[config.mk]
export PLATFORM = asap7
export DESIGN_NAME = imem_loader_flat
export DESIGN_NICKNAME = d
export VERILOG_FILES = /design/src/rtl/imem_loader_pkg.sv /design/src/rtl/imem_loader_if.sv /design/src/rtl/imem_loader.sv /design/src/flat_wrapper.sv
export SDC_FILE = /design/constraint.sdc
export NUM_CORES = 1
export LEC_CHECK = 0
export ABC_AREA = 1
export BUFFER_PORTS_ARGS = -buffer_cell BUFx2_ASAP7_75t_R
export CELL_PAD_IN_SITES_DETAIL_PLACEMENT = 2
export CELL_PAD_IN_SITES_GLOBAL_PLACEMENT = 2
export CORE_ASPECT_RATIO = 1.2
export CORE_UTILIZATION = 42
export CORNER = TC
export DETAILED_ROUTE_END_ITERATION = 7
export PLACE_DENSITY_LB_ADDON = 0.1
export SYNTH_ARGS = -nofsm -noshare
export SYNTH_HDL_FRONTEND = slang
export SYNTH_SLANG_ARGS = --single-unit
[constraint.sdc]
# times in ps, capacitances in fF
create_clock -name clk -period 710 [get_ports clk]
set_clock_uncertainty 20 [all_clocks]
set_input_delay 71 -clock clk [delete_from_list [all_inputs] [get_ports clk]]
set_output_delay 71 -clock clk [all_outputs]
set_load 5 [all_outputs]
[src/rtl/imem_loader_pkg.sv]
// -----------------------------------------------------------------------------
// imem_loader_pkg
// Shared definitions for the instruction-memory loader and the processor
// around it: memory geometry defaults, the loader state encoding and a helper
// that decides whether a requested word count can be loaded.
// -----------------------------------------------------------------------------
package imem_loader_pkg;

    // Instruction-memory geometry defaults.
    localparam int IMEM_BYTES_DEF = 512;
    localparam int MAX_WORDS_DEF  = IMEM_BYTES_DEF / 4;
    localparam int IMEM_ADDR_W    = $clog2(IMEM_BYTES_DEF);

    // Loader session states.
    typedef enum logic [2:0] {
        ST_IDLE  = 3'd0,
        ST_RECV  = 3'd1,
        ST_WRITE = 3'd2,
        ST_CHECK = 3'd3,
        ST_DONE  = 3'd4,
        ST_ERR   = 3'd5
    } loader_state_e;

    // A session length is usable when it is non-zero and fits the limit.
    function automatic logic len_ok(input logic [7:0] len, input int limit);
        return (len != 8'd0) && (int'(len) <= limit);
    endfunction

endpackage

[src/rtl/imem_loader_if.sv]
// -----------------------------------------------------------------------------
// imem_loader_if
// Bundles the loader's control, serial byte stream, instruction-memory write
// port and processor-control signals.
//   master : host side (drives load_start/load_len/byte_in/byte_valid,
//            observes everything else)
//   slave  : loader side
// Signals:
//   load_start  one-cycle pulse starting a session
//   load_len    word count sampled with load_start
//   byte_in / byte_valid / byte_ready   serial byte handshake
//   mem_we / mem_addr / mem_wdata       instruction-memory write port
//   cpu_hold    processor held in reset while high
//   busy        session in progress
//   load_done   one-cycle success pulse
//   load_err    sticky error flag
// -----------------------------------------------------------------------------
interface imem_loader_if
    import imem_loader_pkg::*;
#(
    parameter int ADDR_W = IMEM_ADDR_W
);
    logic              load_start;
    logic [7:0]        load_len;
    logic [7:0]        byte_in;
    logic              byte_valid;
    logic              byte_ready;
    logic              mem_we;
    logic [ADDR_W-1:0] mem_addr;
    logic [31:0]       mem_wdata;
    logic              cpu_hold;
    logic              busy;
    logic              load_done;
    logic              load_err;

    modport master (
        output load_start, load_len, byte_in, byte_valid,
        input  byte_ready, mem_we, mem_addr, mem_wdata,
               cpu_hold, busy, load_done, load_err
    );

    modport slave (
        input  load_start, load_len, byte_in, byte_valid,
        output byte_ready, mem_we, mem_addr, mem_wdata,
               cpu_hold, busy, load_done, load_err
    );
endinterface

[src/rtl/imem_loader.sv]
// -----------------------------------------------------------------------------
// imem_loader
// Receives a program as a serial byte stream, packs it big-endian into 32-bit
// words, writes each word into instruction memory and verifies a trailing
// checksum byte (sum of all bytes plus trailer must be 0 mod 256). The
// processor is held in reset (cpu_hold) until a session completes cleanly.
// Ports:
//   clk    single clock, rising edge
//   reset  synchronous, active-high
//   bus    imem_loader_if.slave (control, byte stream, memory write port,
//          cpu_hold/busy/load_done/load_err status)
// All outputs are registered.
// -----------------------------------------------------------------------------
module imem_loader
    import imem_loader_pkg::*;
#(
    parameter int IMEM_BYTES = IMEM_BYTES_DEF,
    parameter int MAX_WORDS  = MAX_WORDS_DEF
) (
    input  logic          clk,
    input  logic          reset,
    imem_loader_if.slave  bus
);

    // The usable word limit is also clipped to the memory size, so the
    // highest address ever written is IMEM_BYTES-4.
    localparam int WORD_LIMIT = (MAX_WORDS < IMEM_BYTES / 4) ? MAX_WORDS : IMEM_BYTES / 4;

    loader_state_e           state_q;
    logic [7:0]              len_q;
    logic [7:0]              word_cnt_q;
    logic [1:0]              byte_cnt_q;
    logic [7:0]              checksum_q;
    logic [23:0]             shift_q;      // first three bytes of the current word
    logic                    byte_ready_q;
    logic                    mem_we_q;
    logic [IMEM_ADDR_W-1:0]  mem_addr_q;
    logic [31:0]             mem_wdata_q;
    logic                    cpu_hold_q;
    logic                    busy_q;
    logic                    load_done_q;
    logic                    load_err_q;

    logic                    byte_fire;
    logic [31:0]             shift_d;
    logic [7:0]              checksum_d;
    logic [7:0]              word_cnt_d;

    always_comb begin
        byte_fire  = bus.byte_valid && byte_ready_q;
        // Incoming byte lands in the low lane; after four bytes the first
        // byte has moved up to bits 31:24.
        shift_d    = {shift_q, bus.byte_in};
        checksum_d = checksum_q + bus.byte_in;
        word_cnt_d = word_cnt_q + 8'd1;
    end

    always_ff @(posedge clk) begin
        if (reset) begin
            state_q      <= ST_IDLE;
            len_q        <= '0;
            word_cnt_q   <= '0;
            byte_cnt_q   <= '0;
            checksum_q   <= '0;
            shift_q      <= '0;
            byte_ready_q <= 1'b0;
            mem_we_q     <= 1'b0;
            mem_addr_q   <= '0;
            mem_wdata_q  <= '0;
            cpu_hold_q   <= 1'b1;
            busy_q       <= 1'b0;
            load_done_q  <= 1'b0;
            load_err_q   <= 1'b0;
        end else begin
            // Strobes are single-cycle unless re-asserted below.
            mem_we_q    <= 1'b0;
            load_done_q <= 1'b0;

            case (state_q)
                ST_IDLE: begin
                    if (bus.load_start) begin
                        // Any new session clears the previous error and
                        // takes the processor back into reset.
                        load_err_q <= 1'b0;
                        cpu_hold_q <= 1'b1;
                        len_q      <= bus.load_len;
                        word_cnt_q <= '0;
                        byte_cnt_q <= '0;
                        checksum_q <= '0;
                        if (len_ok(bus.load_len, WORD_LIMIT)) begin
                            state_q      <= ST_RECV;
                            byte_ready_q <= 1'b1;
                            busy_q       <= 1'b1;
                        end else begin
                            state_q <= ST_ERR;
                        end
                    end
                end

                ST_RECV: begin
                    if (byte_fire) begin
                        shift_q    <= shift_d[23:0];
                        checksum_q <= checksum_d;
                        if (byte_cnt_q == 2'd3) begin
                            byte_cnt_q   <= '0;
                            state_q      <= ST_WRITE;
                            byte_ready_q <= 1'b0;
                            mem_we_q     <= 1'b1;
                            mem_addr_q   <= IMEM_ADDR_W'({word_cnt_q, 2'b00});
                            mem_wdata_q  <= shift_d;
                        end else begin
                            byte_cnt_q <= byte_cnt_q + 2'd1;
                        end
                    end
                end

                ST_WRITE: begin
                    word_cnt_q   <= word_cnt_d;
                    byte_ready_q <= 1'b1;
                    state_q      <= (word_cnt_d == len_q) ? ST_CHECK : ST_RECV;
                end

                ST_CHECK: begin
                    // The trailer only feeds the checksum test; it is never
                    // written to memory.
                    if (byte_fire) begin
                        byte_ready_q <= 1'b0;
                        busy_q       <= 1'b0;
                        if (checksum_d == 8'd0) begin
                            state_q     <= ST_DONE;
                            load_done_q <= 1'b1;
                        end else begin
                            state_q <= ST_ERR;
                        end
                    end
                end

                ST_DONE: begin
                    // Release the processor the cycle after load_done.
                    cpu_hold_q <= 1'b0;
                    state_q    <= ST_IDLE;
                end

                ST_ERR: begin
                    // cpu_hold is left asserted: a failed image must not run.
                    load_err_q <= 1'b1;
                    state_q    <= ST_IDLE;
                end

                default: begin
                    state_q      <= ST_IDLE;
                    byte_ready_q <= 1'b0;
                    busy_q       <= 1'b0;
                end
            endcase
        end
    end

    assign bus.byte_ready = byte_ready_q;
    assign bus.mem_we     = mem_we_q;
    assign bus.mem_addr   = mem_addr_q;
    assign bus.mem_wdata  = mem_wdata_q;
    assign bus.cpu_hold   = cpu_hold_q;
    assign bus.busy       = busy_q;
    assign bus.load_done  = load_done_q;
    assign bus.load_err   = load_err_q;

endmodule

[src/flat_wrapper.sv]
// flat-port wrapper written by rule: the top's interface ports become plain ports
module imem_loader_flat import imem_loader_pkg::*;
#(
    parameter int IMEM_BYTES = IMEM_BYTES_DEF,
    parameter int MAX_WORDS  = MAX_WORDS_DEF
)
  (clk, reset, bus_load_start, bus_load_len, bus_byte_in, bus_byte_valid, bus_byte_ready, bus_mem_we, bus_mem_addr, bus_mem_wdata, bus_cpu_hold, bus_busy, bus_load_done, bus_load_err);
  imem_loader_if bus_i ();
  input  logic clk;
  input  logic reset;
  input wire logic [$bits(bus_i.load_start)-1:0] bus_load_start;
  input wire logic [$bits(bus_i.load_len)-1:0] bus_load_len;
  input wire logic [$bits(bus_i.byte_in)-1:0] bus_byte_in;
  input wire logic [$bits(bus_i.byte_valid)-1:0] bus_byte_valid;
  output wire logic [$bits(bus_i.byte_ready)-1:0] bus_byte_ready;
  output wire logic [$bits(bus_i.mem_we)-1:0] bus_mem_we;
  output wire logic [$bits(bus_i.mem_addr)-1:0] bus_mem_addr;
  output wire logic [$bits(bus_i.mem_wdata)-1:0] bus_mem_wdata;
  output wire logic [$bits(bus_i.cpu_hold)-1:0] bus_cpu_hold;
  output wire logic [$bits(bus_i.busy)-1:0] bus_busy;
  output wire logic [$bits(bus_i.load_done)-1:0] bus_load_done;
  output wire logic [$bits(bus_i.load_err)-1:0] bus_load_err;
  assign bus_i.load_start = bus_load_start;
  assign bus_i.load_len = bus_load_len;
  assign bus_i.byte_in = bus_byte_in;
  assign bus_i.byte_valid = bus_byte_valid;
  assign bus_byte_ready = bus_i.byte_ready;
  assign bus_mem_we = bus_i.mem_we;
  assign bus_mem_addr = bus_i.mem_addr;
  assign bus_mem_wdata = bus_i.mem_wdata;
  assign bus_cpu_hold = bus_i.cpu_hold;
  assign bus_busy = bus_i.busy;
  assign bus_load_done = bus_i.load_done;
  assign bus_load_err = bus_i.load_err;
  imem_loader #(.IMEM_BYTES(IMEM_BYTES), .MAX_WORDS(MAX_WORDS)) u_core (.clk(clk), .reset(reset), .bus(bus_i));
endmodule
==> results_dict.tcl, run 1 <==
set metrics [dict create \
    p_clk_share_pct 25.6 \
    pwr-share-seq_pct 46.6 \
    avgSynthCellArea_sq_um 0.131 \
    worst_slew_pin_slew_ps 206 \
    grtUsageTotal_pct 7.70 \
    synthFlopType "DFFHQNx1" \
    grt_setup_unrepaired "no" \
    hold_path_class "input port to register" \
    cts_tree "built" \
    syn_to_final_growth_pct 12.3 \
    intPower_mw 0.280 \
    coreArea_sq_um 166 \
    io_buffers 64 \
    drive_above_1_share_pct 31.5 \
    yosysSeqAreaShare_pct 40.1 \
    switching_power_mw 0.149 \
    peakVddDrop_v 0.00133 \
    fin_area_sq_um 80.1 \
    cts.sinks 98 \
    grt_pass1_wl_microns 2220 \
    syn_area_sq_um 71.3 \
    clk_pin_slew_ps 33 \
    cts-buffers-inserted 9 \
    drc 0 \
    start_util_pct 43.0 \
    cts_hold_buf 5 \
    startpoint_type "register" \
    status "finished clean" \
    yosys_warnings 1 \
    combPwrFrac_pct 27.8 \
    die_w_microns 13.9 \
    grt_pass1_vias 4687 \
    p_per_area_nw_per_um2 5350 \
    antenna_cells 0 \
    post-cts-setup-buffers 0 \
    die-area_sq_um 226 \
    vias 4471 \
    rrSetupSlack_ps 276 \
    row_count 52 \
    grt_max_degree 51 \
    min_period_ps 434 \
    globalRoute.totalOverflow 0 \
    netlist_instances 543 \
    finalMaxSlewViolations 0 \
    hold_viol 0 \
    relSlewSlack_pct 35.6 \
    cp_data_arrival_time_ps 470 \
    fmax_mhz 2310 \
    final_nets 622 \
    insertion_delay_ps 68 \
    ant_nets 0 \
    drt-initial-drc-count 106 \
    p_leak_nw 70.6 \
    finalCritPeriodShare_pct 61.1 \
    wirelength_microns 1380 \
    gp_congestion 0.536 \
    die_height_microns 16.3 \
    drtPass1Iterations 4 \
    post_dp_cell_area_sq_um 76.7 \
    h-tree-depth 3 \
    vias_per_cell 6.30 \
    clock-root-buffer "BUFx4" \
    synth_seq_cells 98 \
    dpl.hpwl_microns 1030 \
    required_ps 746 \
    synth_cell_types 41 \
    synthArstFlopShare_pct 0 \
    end_kind "register" \
    p_sw_share_pct 34.7 \
    finalSetupViolations 0 \
    cp_max_fo 33 \
    cts_resized 0 \
    critical_path_class "register to register" \
    cts_buffer_depth 2 \
    fin_tns_setup_ps 0 \
    ios 67 \
    wl_per_cell_microns 1.94 \
    drv_cap 0 \
]
## power by group through the flow
stage          clock network [mW]  logic, mW  registers [mW]
2_1_floorplan                   0      0.109           0.204
3_3_place_gp                    0      0.118           0.207
3_5_place_dp                    0      0.120           0.207
4_1_cts                     0.112      0.121           0.200
5_1_grt                     0.116      0.126           0.201
6_report                    0.110      0.119           0.200
## cell usage after synthesis (2+ instances only)
library cell	n	area share, %
NOR3x1	3	0.67
OA21x2	31	4.4
BUFx12f	2	0.74
NAND3x1	8	1.8
OR3x1	8	0.98
AND3x1	6	0.74
XOR2x2	9	2.0
DFFHQNx1	98	40
NOR3x2	3	1.2
NAND2x2	2	0.41
BUFx3	4	0.49
NAND2x1	28	3.4
AOI22x1	12	2.5
OAI21x1	16	2.6
OA211x2	7	1.1
INVx2	8	0.65
BUFx2	19	1.9
OAI22x1	2	0.41
AO21x1	43	5.3
XNOR2x2	6	1.3
AND2x4	3	0.61
AOI21x1	49	8.0
NOR2x1	28	3.4
AND2x2	21	2.6
NOR2x2	6	1.2
AO32x1	4	0.65
AO22x1	13	2.4
INVx1	91	5.6
## metrics by stage
| stage | worst slack [ps] | utilization [%] | power (mW) | hold WS, ps | instances |
|---|---|---|---|---|---|
| 3_3_place_gp | 267 | 46.2 | 0.325 | 32.1 | 687 |
| 2_1_floorplan | 396 | - | 0.313 | 30.4 | 544 |
| 4_1_cts | 273 | 48.2 | 0.433 | 2.02 | 708 |
| 3_5_place_dp | 263 | 46.2 | 0.327 | 32.7 | 687 |
| 6_report | 276 | 48.3 | 0.429 | 4.62 | 710 |
| 5_1_grt | 253 | 48.3 | 0.443 | 0.446 | 710 |
## registers in the layout, indices dropped and copies added, names as in the netlist
signal / count
u_core.shift_q: 24
u_core.len_q: 8
u_core.byte_cnt_q: 2
u_core.bus.load_err: 1
u_core.bus.load_done: 1
u_core.bus.mem_addr: 7
u_core.word_cnt_q: 8
u_core.state_q: 3
u_core.bus.mem_we: 1
u_core.bus.cpu_hold: 1
u_core.bus.mem_wdata: 32
u_core.bus.byte_ready: 1
u_core.bus.busy: 1
u_core.checksum_q: 8
## critical path, cell delays in order, from the launching register on
cell and delay, ps:
DFFHQNx1 86, AND3x4 38, INVx2 11, NOR2x2 52, INVx1 94, BUFx3 64
NAND2x1 19, OA211x2 29
## final cells by class
class	count	area (sq um)
inverter	100	4.59
timing repair buffer	73	5.35
tie	2	0.0875
multi-input combinational	317	35.6
clock inverter	6	1.55
sequential	98	28.6
tap	104	3.03
clock buffer	10	1.36
fill	1111	85.9
## cell families after synthesis
logic type / synth area share [%]
AOI/OAI and AO/OA: 27.7
xor gates and xnor gates: 3.62
adders and majority gates: 0.470
buffers and inverters: 9.98
DFF: 40.1
other: 0.0613
and+or+nand+nor: 18.1
## metal layers
layer	GRT usage [%]	share of wire [%]	routed length [microns]	up-vias
M1	-	-	-	1868
M2	15.4	40	545	2453
M3	17.2	54	741	105
M4	2.12	4.0	55	45
M5	2.34	2.7	37	0
M6	0	0	0	0
M7	0	0	0	-
## final timing paths
| kind | start | endpoint | depth (start not counted) |
|---|---|---|---|
| worst max register to register | u_core.state_q[1] | u_core.shift_q[7] | 7 |
| worst max-delay path | u_core.state_q[1] | u_core.shift_q[7] | 7 |
| worst min-delay path | bus_byte_in[6] | u_core.bus.mem_wdata[6] | 2 |
| worst min register to register | u_core.shift_q[3] | u_core.shift_q[3] | 1 |
## layout by cell type (no fill, tap or decap), drive strengths merged, types with 9 or more instances in the layout
| cell type | instances |
|---|---|
| AOI22 | 12 |
| AOI21 | 49 |
| AO21 | 44 |
| AND2 | 24 |
| DFFHQN | 98 |
| XOR2 | 10 |
| NOR2 | 34 |
| OA21 | 31 |
| NAND2 | 30 |
| OAI21 | 16 |
| AO22 | 13 |
| INV | 102 |
| NAND3 | 9 |
| BUF | 83 |
Note: power is estimated with default switching activity, not from simulation.
==> inputs of run 2 (changes only) <==
--- a/config.mk
+++ b/config.mk
@@ -10,7 +10,7 @@
 export CELL_PAD_IN_SITES_DETAIL_PLACEMENT = 2
 export CELL_PAD_IN_SITES_GLOBAL_PLACEMENT = 2
 export CORE_ASPECT_RATIO = 1.2
-export CORE_UTILIZATION = 42
+export CORE_UTILIZATION = 39
 export CORNER = TC
 export DETAILED_ROUTE_END_ITERATION = 7
 export PLACE_DENSITY_LB_ADDON = 0.1
==> constraint.sdc (replaced) <==
# times in ps, capacitances in fF
create_clock -name clk -period 440 [get_ports clk]
set_clock_uncertainty 20 [all_clocks]
set_input_delay 44 -clock clk [delete_from_list [all_inputs] [get_ports clk]]
set_output_delay 44 -clock clk [all_outputs]
set_load 5 [all_outputs]
==> results_dict.tcl, run 2 (synthesis results as in run 1) <==
set metrics [dict create \
    grtUsageTotal_pct 7.57 \
    vias_per_cell 6.22 \
    p_clk_share_pct 22.8 \
    post-cts-setup-buffers 0 \
    globalRoute.totalOverflow 0 \
    drt-initial-drc-count 64 \
    fin_tns_setup_ps 0 \
    final_nets 651 \
    p_per_area_nw_per_um2 8210 \
    syn_to_final_growth_pct 15.0 \
    wl_per_cell_microns 1.96 \
    pwr-share-seq_pct 47.8 \
    cts.sinks 98 \
    antenna_cells 0 \
    grt_pass1_vias 4857 \
    intPower_mw 0.435 \
    min_period_ps 378 \
    io_buffers 64 \
    worstPathCellList "AND3x4 -> INVx2 -> NOR2x2 -> AND2x4 -> INVx2 -> BUFx3 -> AOI22x1" \
    grt_setup_unrepaired "no" \
    cp_data_arrival_time_ps 420 \
    largest_register_ff_count 32 \
    layout_commonest_cell "DFFHQNx1" \
    hold_path_class "input port to register" \
    h-tree-depth 3 \
    insertion_delay_ps 68 \
    p_leak_nw 72.2 \
    critPathSlowestCell "DFFHQNx1" \
    finalMaxSlewViolations 0 \
    finalSetupViolations 0 \
    relSlewSlack_pct 46.5 \
    combPwrFrac_pct 29.4 \
    ant_nets 0 \
    critical_path_class "register to register" \
    clock-root-buffer "BUFx4" \
    finalCritPeriodShare_pct 85.8 \
    wirelength_microns 1460 \
    die_w_microns 14.3 \
    drc 0 \
    crit_path_max_incr_delay_ps 84 \
    drive_above_1_share_pct 34.6 \
    total_power_mw 0.674 \
    row_count 54 \
    layout_common_cells "DFFHQNx1 (98), BUFx2 (97), INVx1 (91), AOI21x1 (49), AO21x1 (43)" \
    fin_area_sq_um 82.1 \
    start_util_pct 39.7 \
    drv_cap 0 \
    gp_congestion 0.520 \
    hold_viol 0 \
    required_ps 482 \
    vias 4623 \
    post_dp_cell_area_sq_um 77.1 \
    peakVddDrop_v 0.00182 \
    cp_max_fo 25 \
    p_sw_share_pct 35.4 \
    ios 67 \
    status "finished clean" \
    end_kind "register" \
    fillers 1169 \
    clk_pin_slew_ps 33 \
    startpoint_type "register" \
    cp_common_cell "INVx2" \
    fmax_mhz 2650 \
    die-area_sq_um 241 \
    grt_max_degree 50 \
    drtPass1Iterations 4 \
    die_height_microns 16.8 \
    dpl.hpwl_microns 1080 \
    cts-buffers-inserted 9 \
    switching_power_mw 0.239 \
    holdWs_ps 2.56 \
    worst_slew_pin_slew_ps 171 \
    cts_buffer_depth 2 \
    grt_pass1_wl_microns 2350 \
    cts_tree "built" \
    coreArea_sq_um 180 \
]
run 2: final cells by class:
cell class | instances | area (sq um) | share of cell area, %
Timing Repair Buffer | 102 | 7.51 | 9.15
Sequential cell | 98 | 28.6 | 34.8
Tie cell | 2 | 0.0875 | 0.107
Tap cell | 108 | 3.15 | 3.84
Inverter | 100 | 4.59 | 5.60
Clock inverter | 6 | 1.52 | 1.85
Clock buffer | 10 | 1.04 | 1.26
Multi-Input combinational cell | 317 | 35.6 | 43.4
run 2: final timing paths:
kind / from / endpoint / slack [ps] / cells after the start
worst max-delay path: u_core.state_q[1] / u_core.bus.mem_wdata[18] / 62 / 7
worst min-delay path: bus_byte_in[1] / u_core.bus.mem_wdata[1] / 3 / 3
worst max register to register: u_core.state_q[1] / u_core.bus.mem_wdata[18] / 62 / 7
worst min register to register: u_core.shift_q[10] / u_core.shift_q[10] / 31 / 1
run 2: worst max-delay path, delay by kind of cell (launching register included):
family	cells	cell delay (ps)
buffers and inverters	3	119
and+or+nand+nor	3	112
DFF	1	84
AOI/OAI and AO/OA	1	22
run 2: power by group through the flow:
| stage | Clock [mW] | Sequential (mW) | Combinational (mW) |
|---|---|---|---|
| floorplan | 0 | 0.330 | 0.176 |
| global placement | 0 | 0.334 | 0.192 |
| detailed placement | 0 | 0.335 | 0.194 |
| CTS | 0.157 | 0.322 | 0.200 |
| global route | 0.165 | 0.324 | 0.208 |
| finish | 0.154 | 0.322 | 0.198 |
run 2: what timing repair did:
action	CTS	global route
resized for setup	0	0
hold buffers	32	1
endpoints found under the setup margin	0	0
hold endpoints to repair	21	1
run 2: layer usage:
layer  track usage, %  wire length (microns)  up-vias
M7                  0                      0        -
M6                  0                      0        0
M5               2.42                     39        0
M4               1.42                     48       43
M3               16.9                    778       99
M2               15.8                    591     2556
M1                  -                      -     1925
run 2: through the flow:
step | utilization, % | instances | setup WS (ps)
floorplan | - | 544 | 141
global route | 45.7 | 743 | 47.7
finish | 45.7 | 743 | 62.3
detailed placement | 43.0 | 694 | 69.2
CTS | 45.7 | 742 | 62.5
global placement | 43.0 | 694 | 77.1
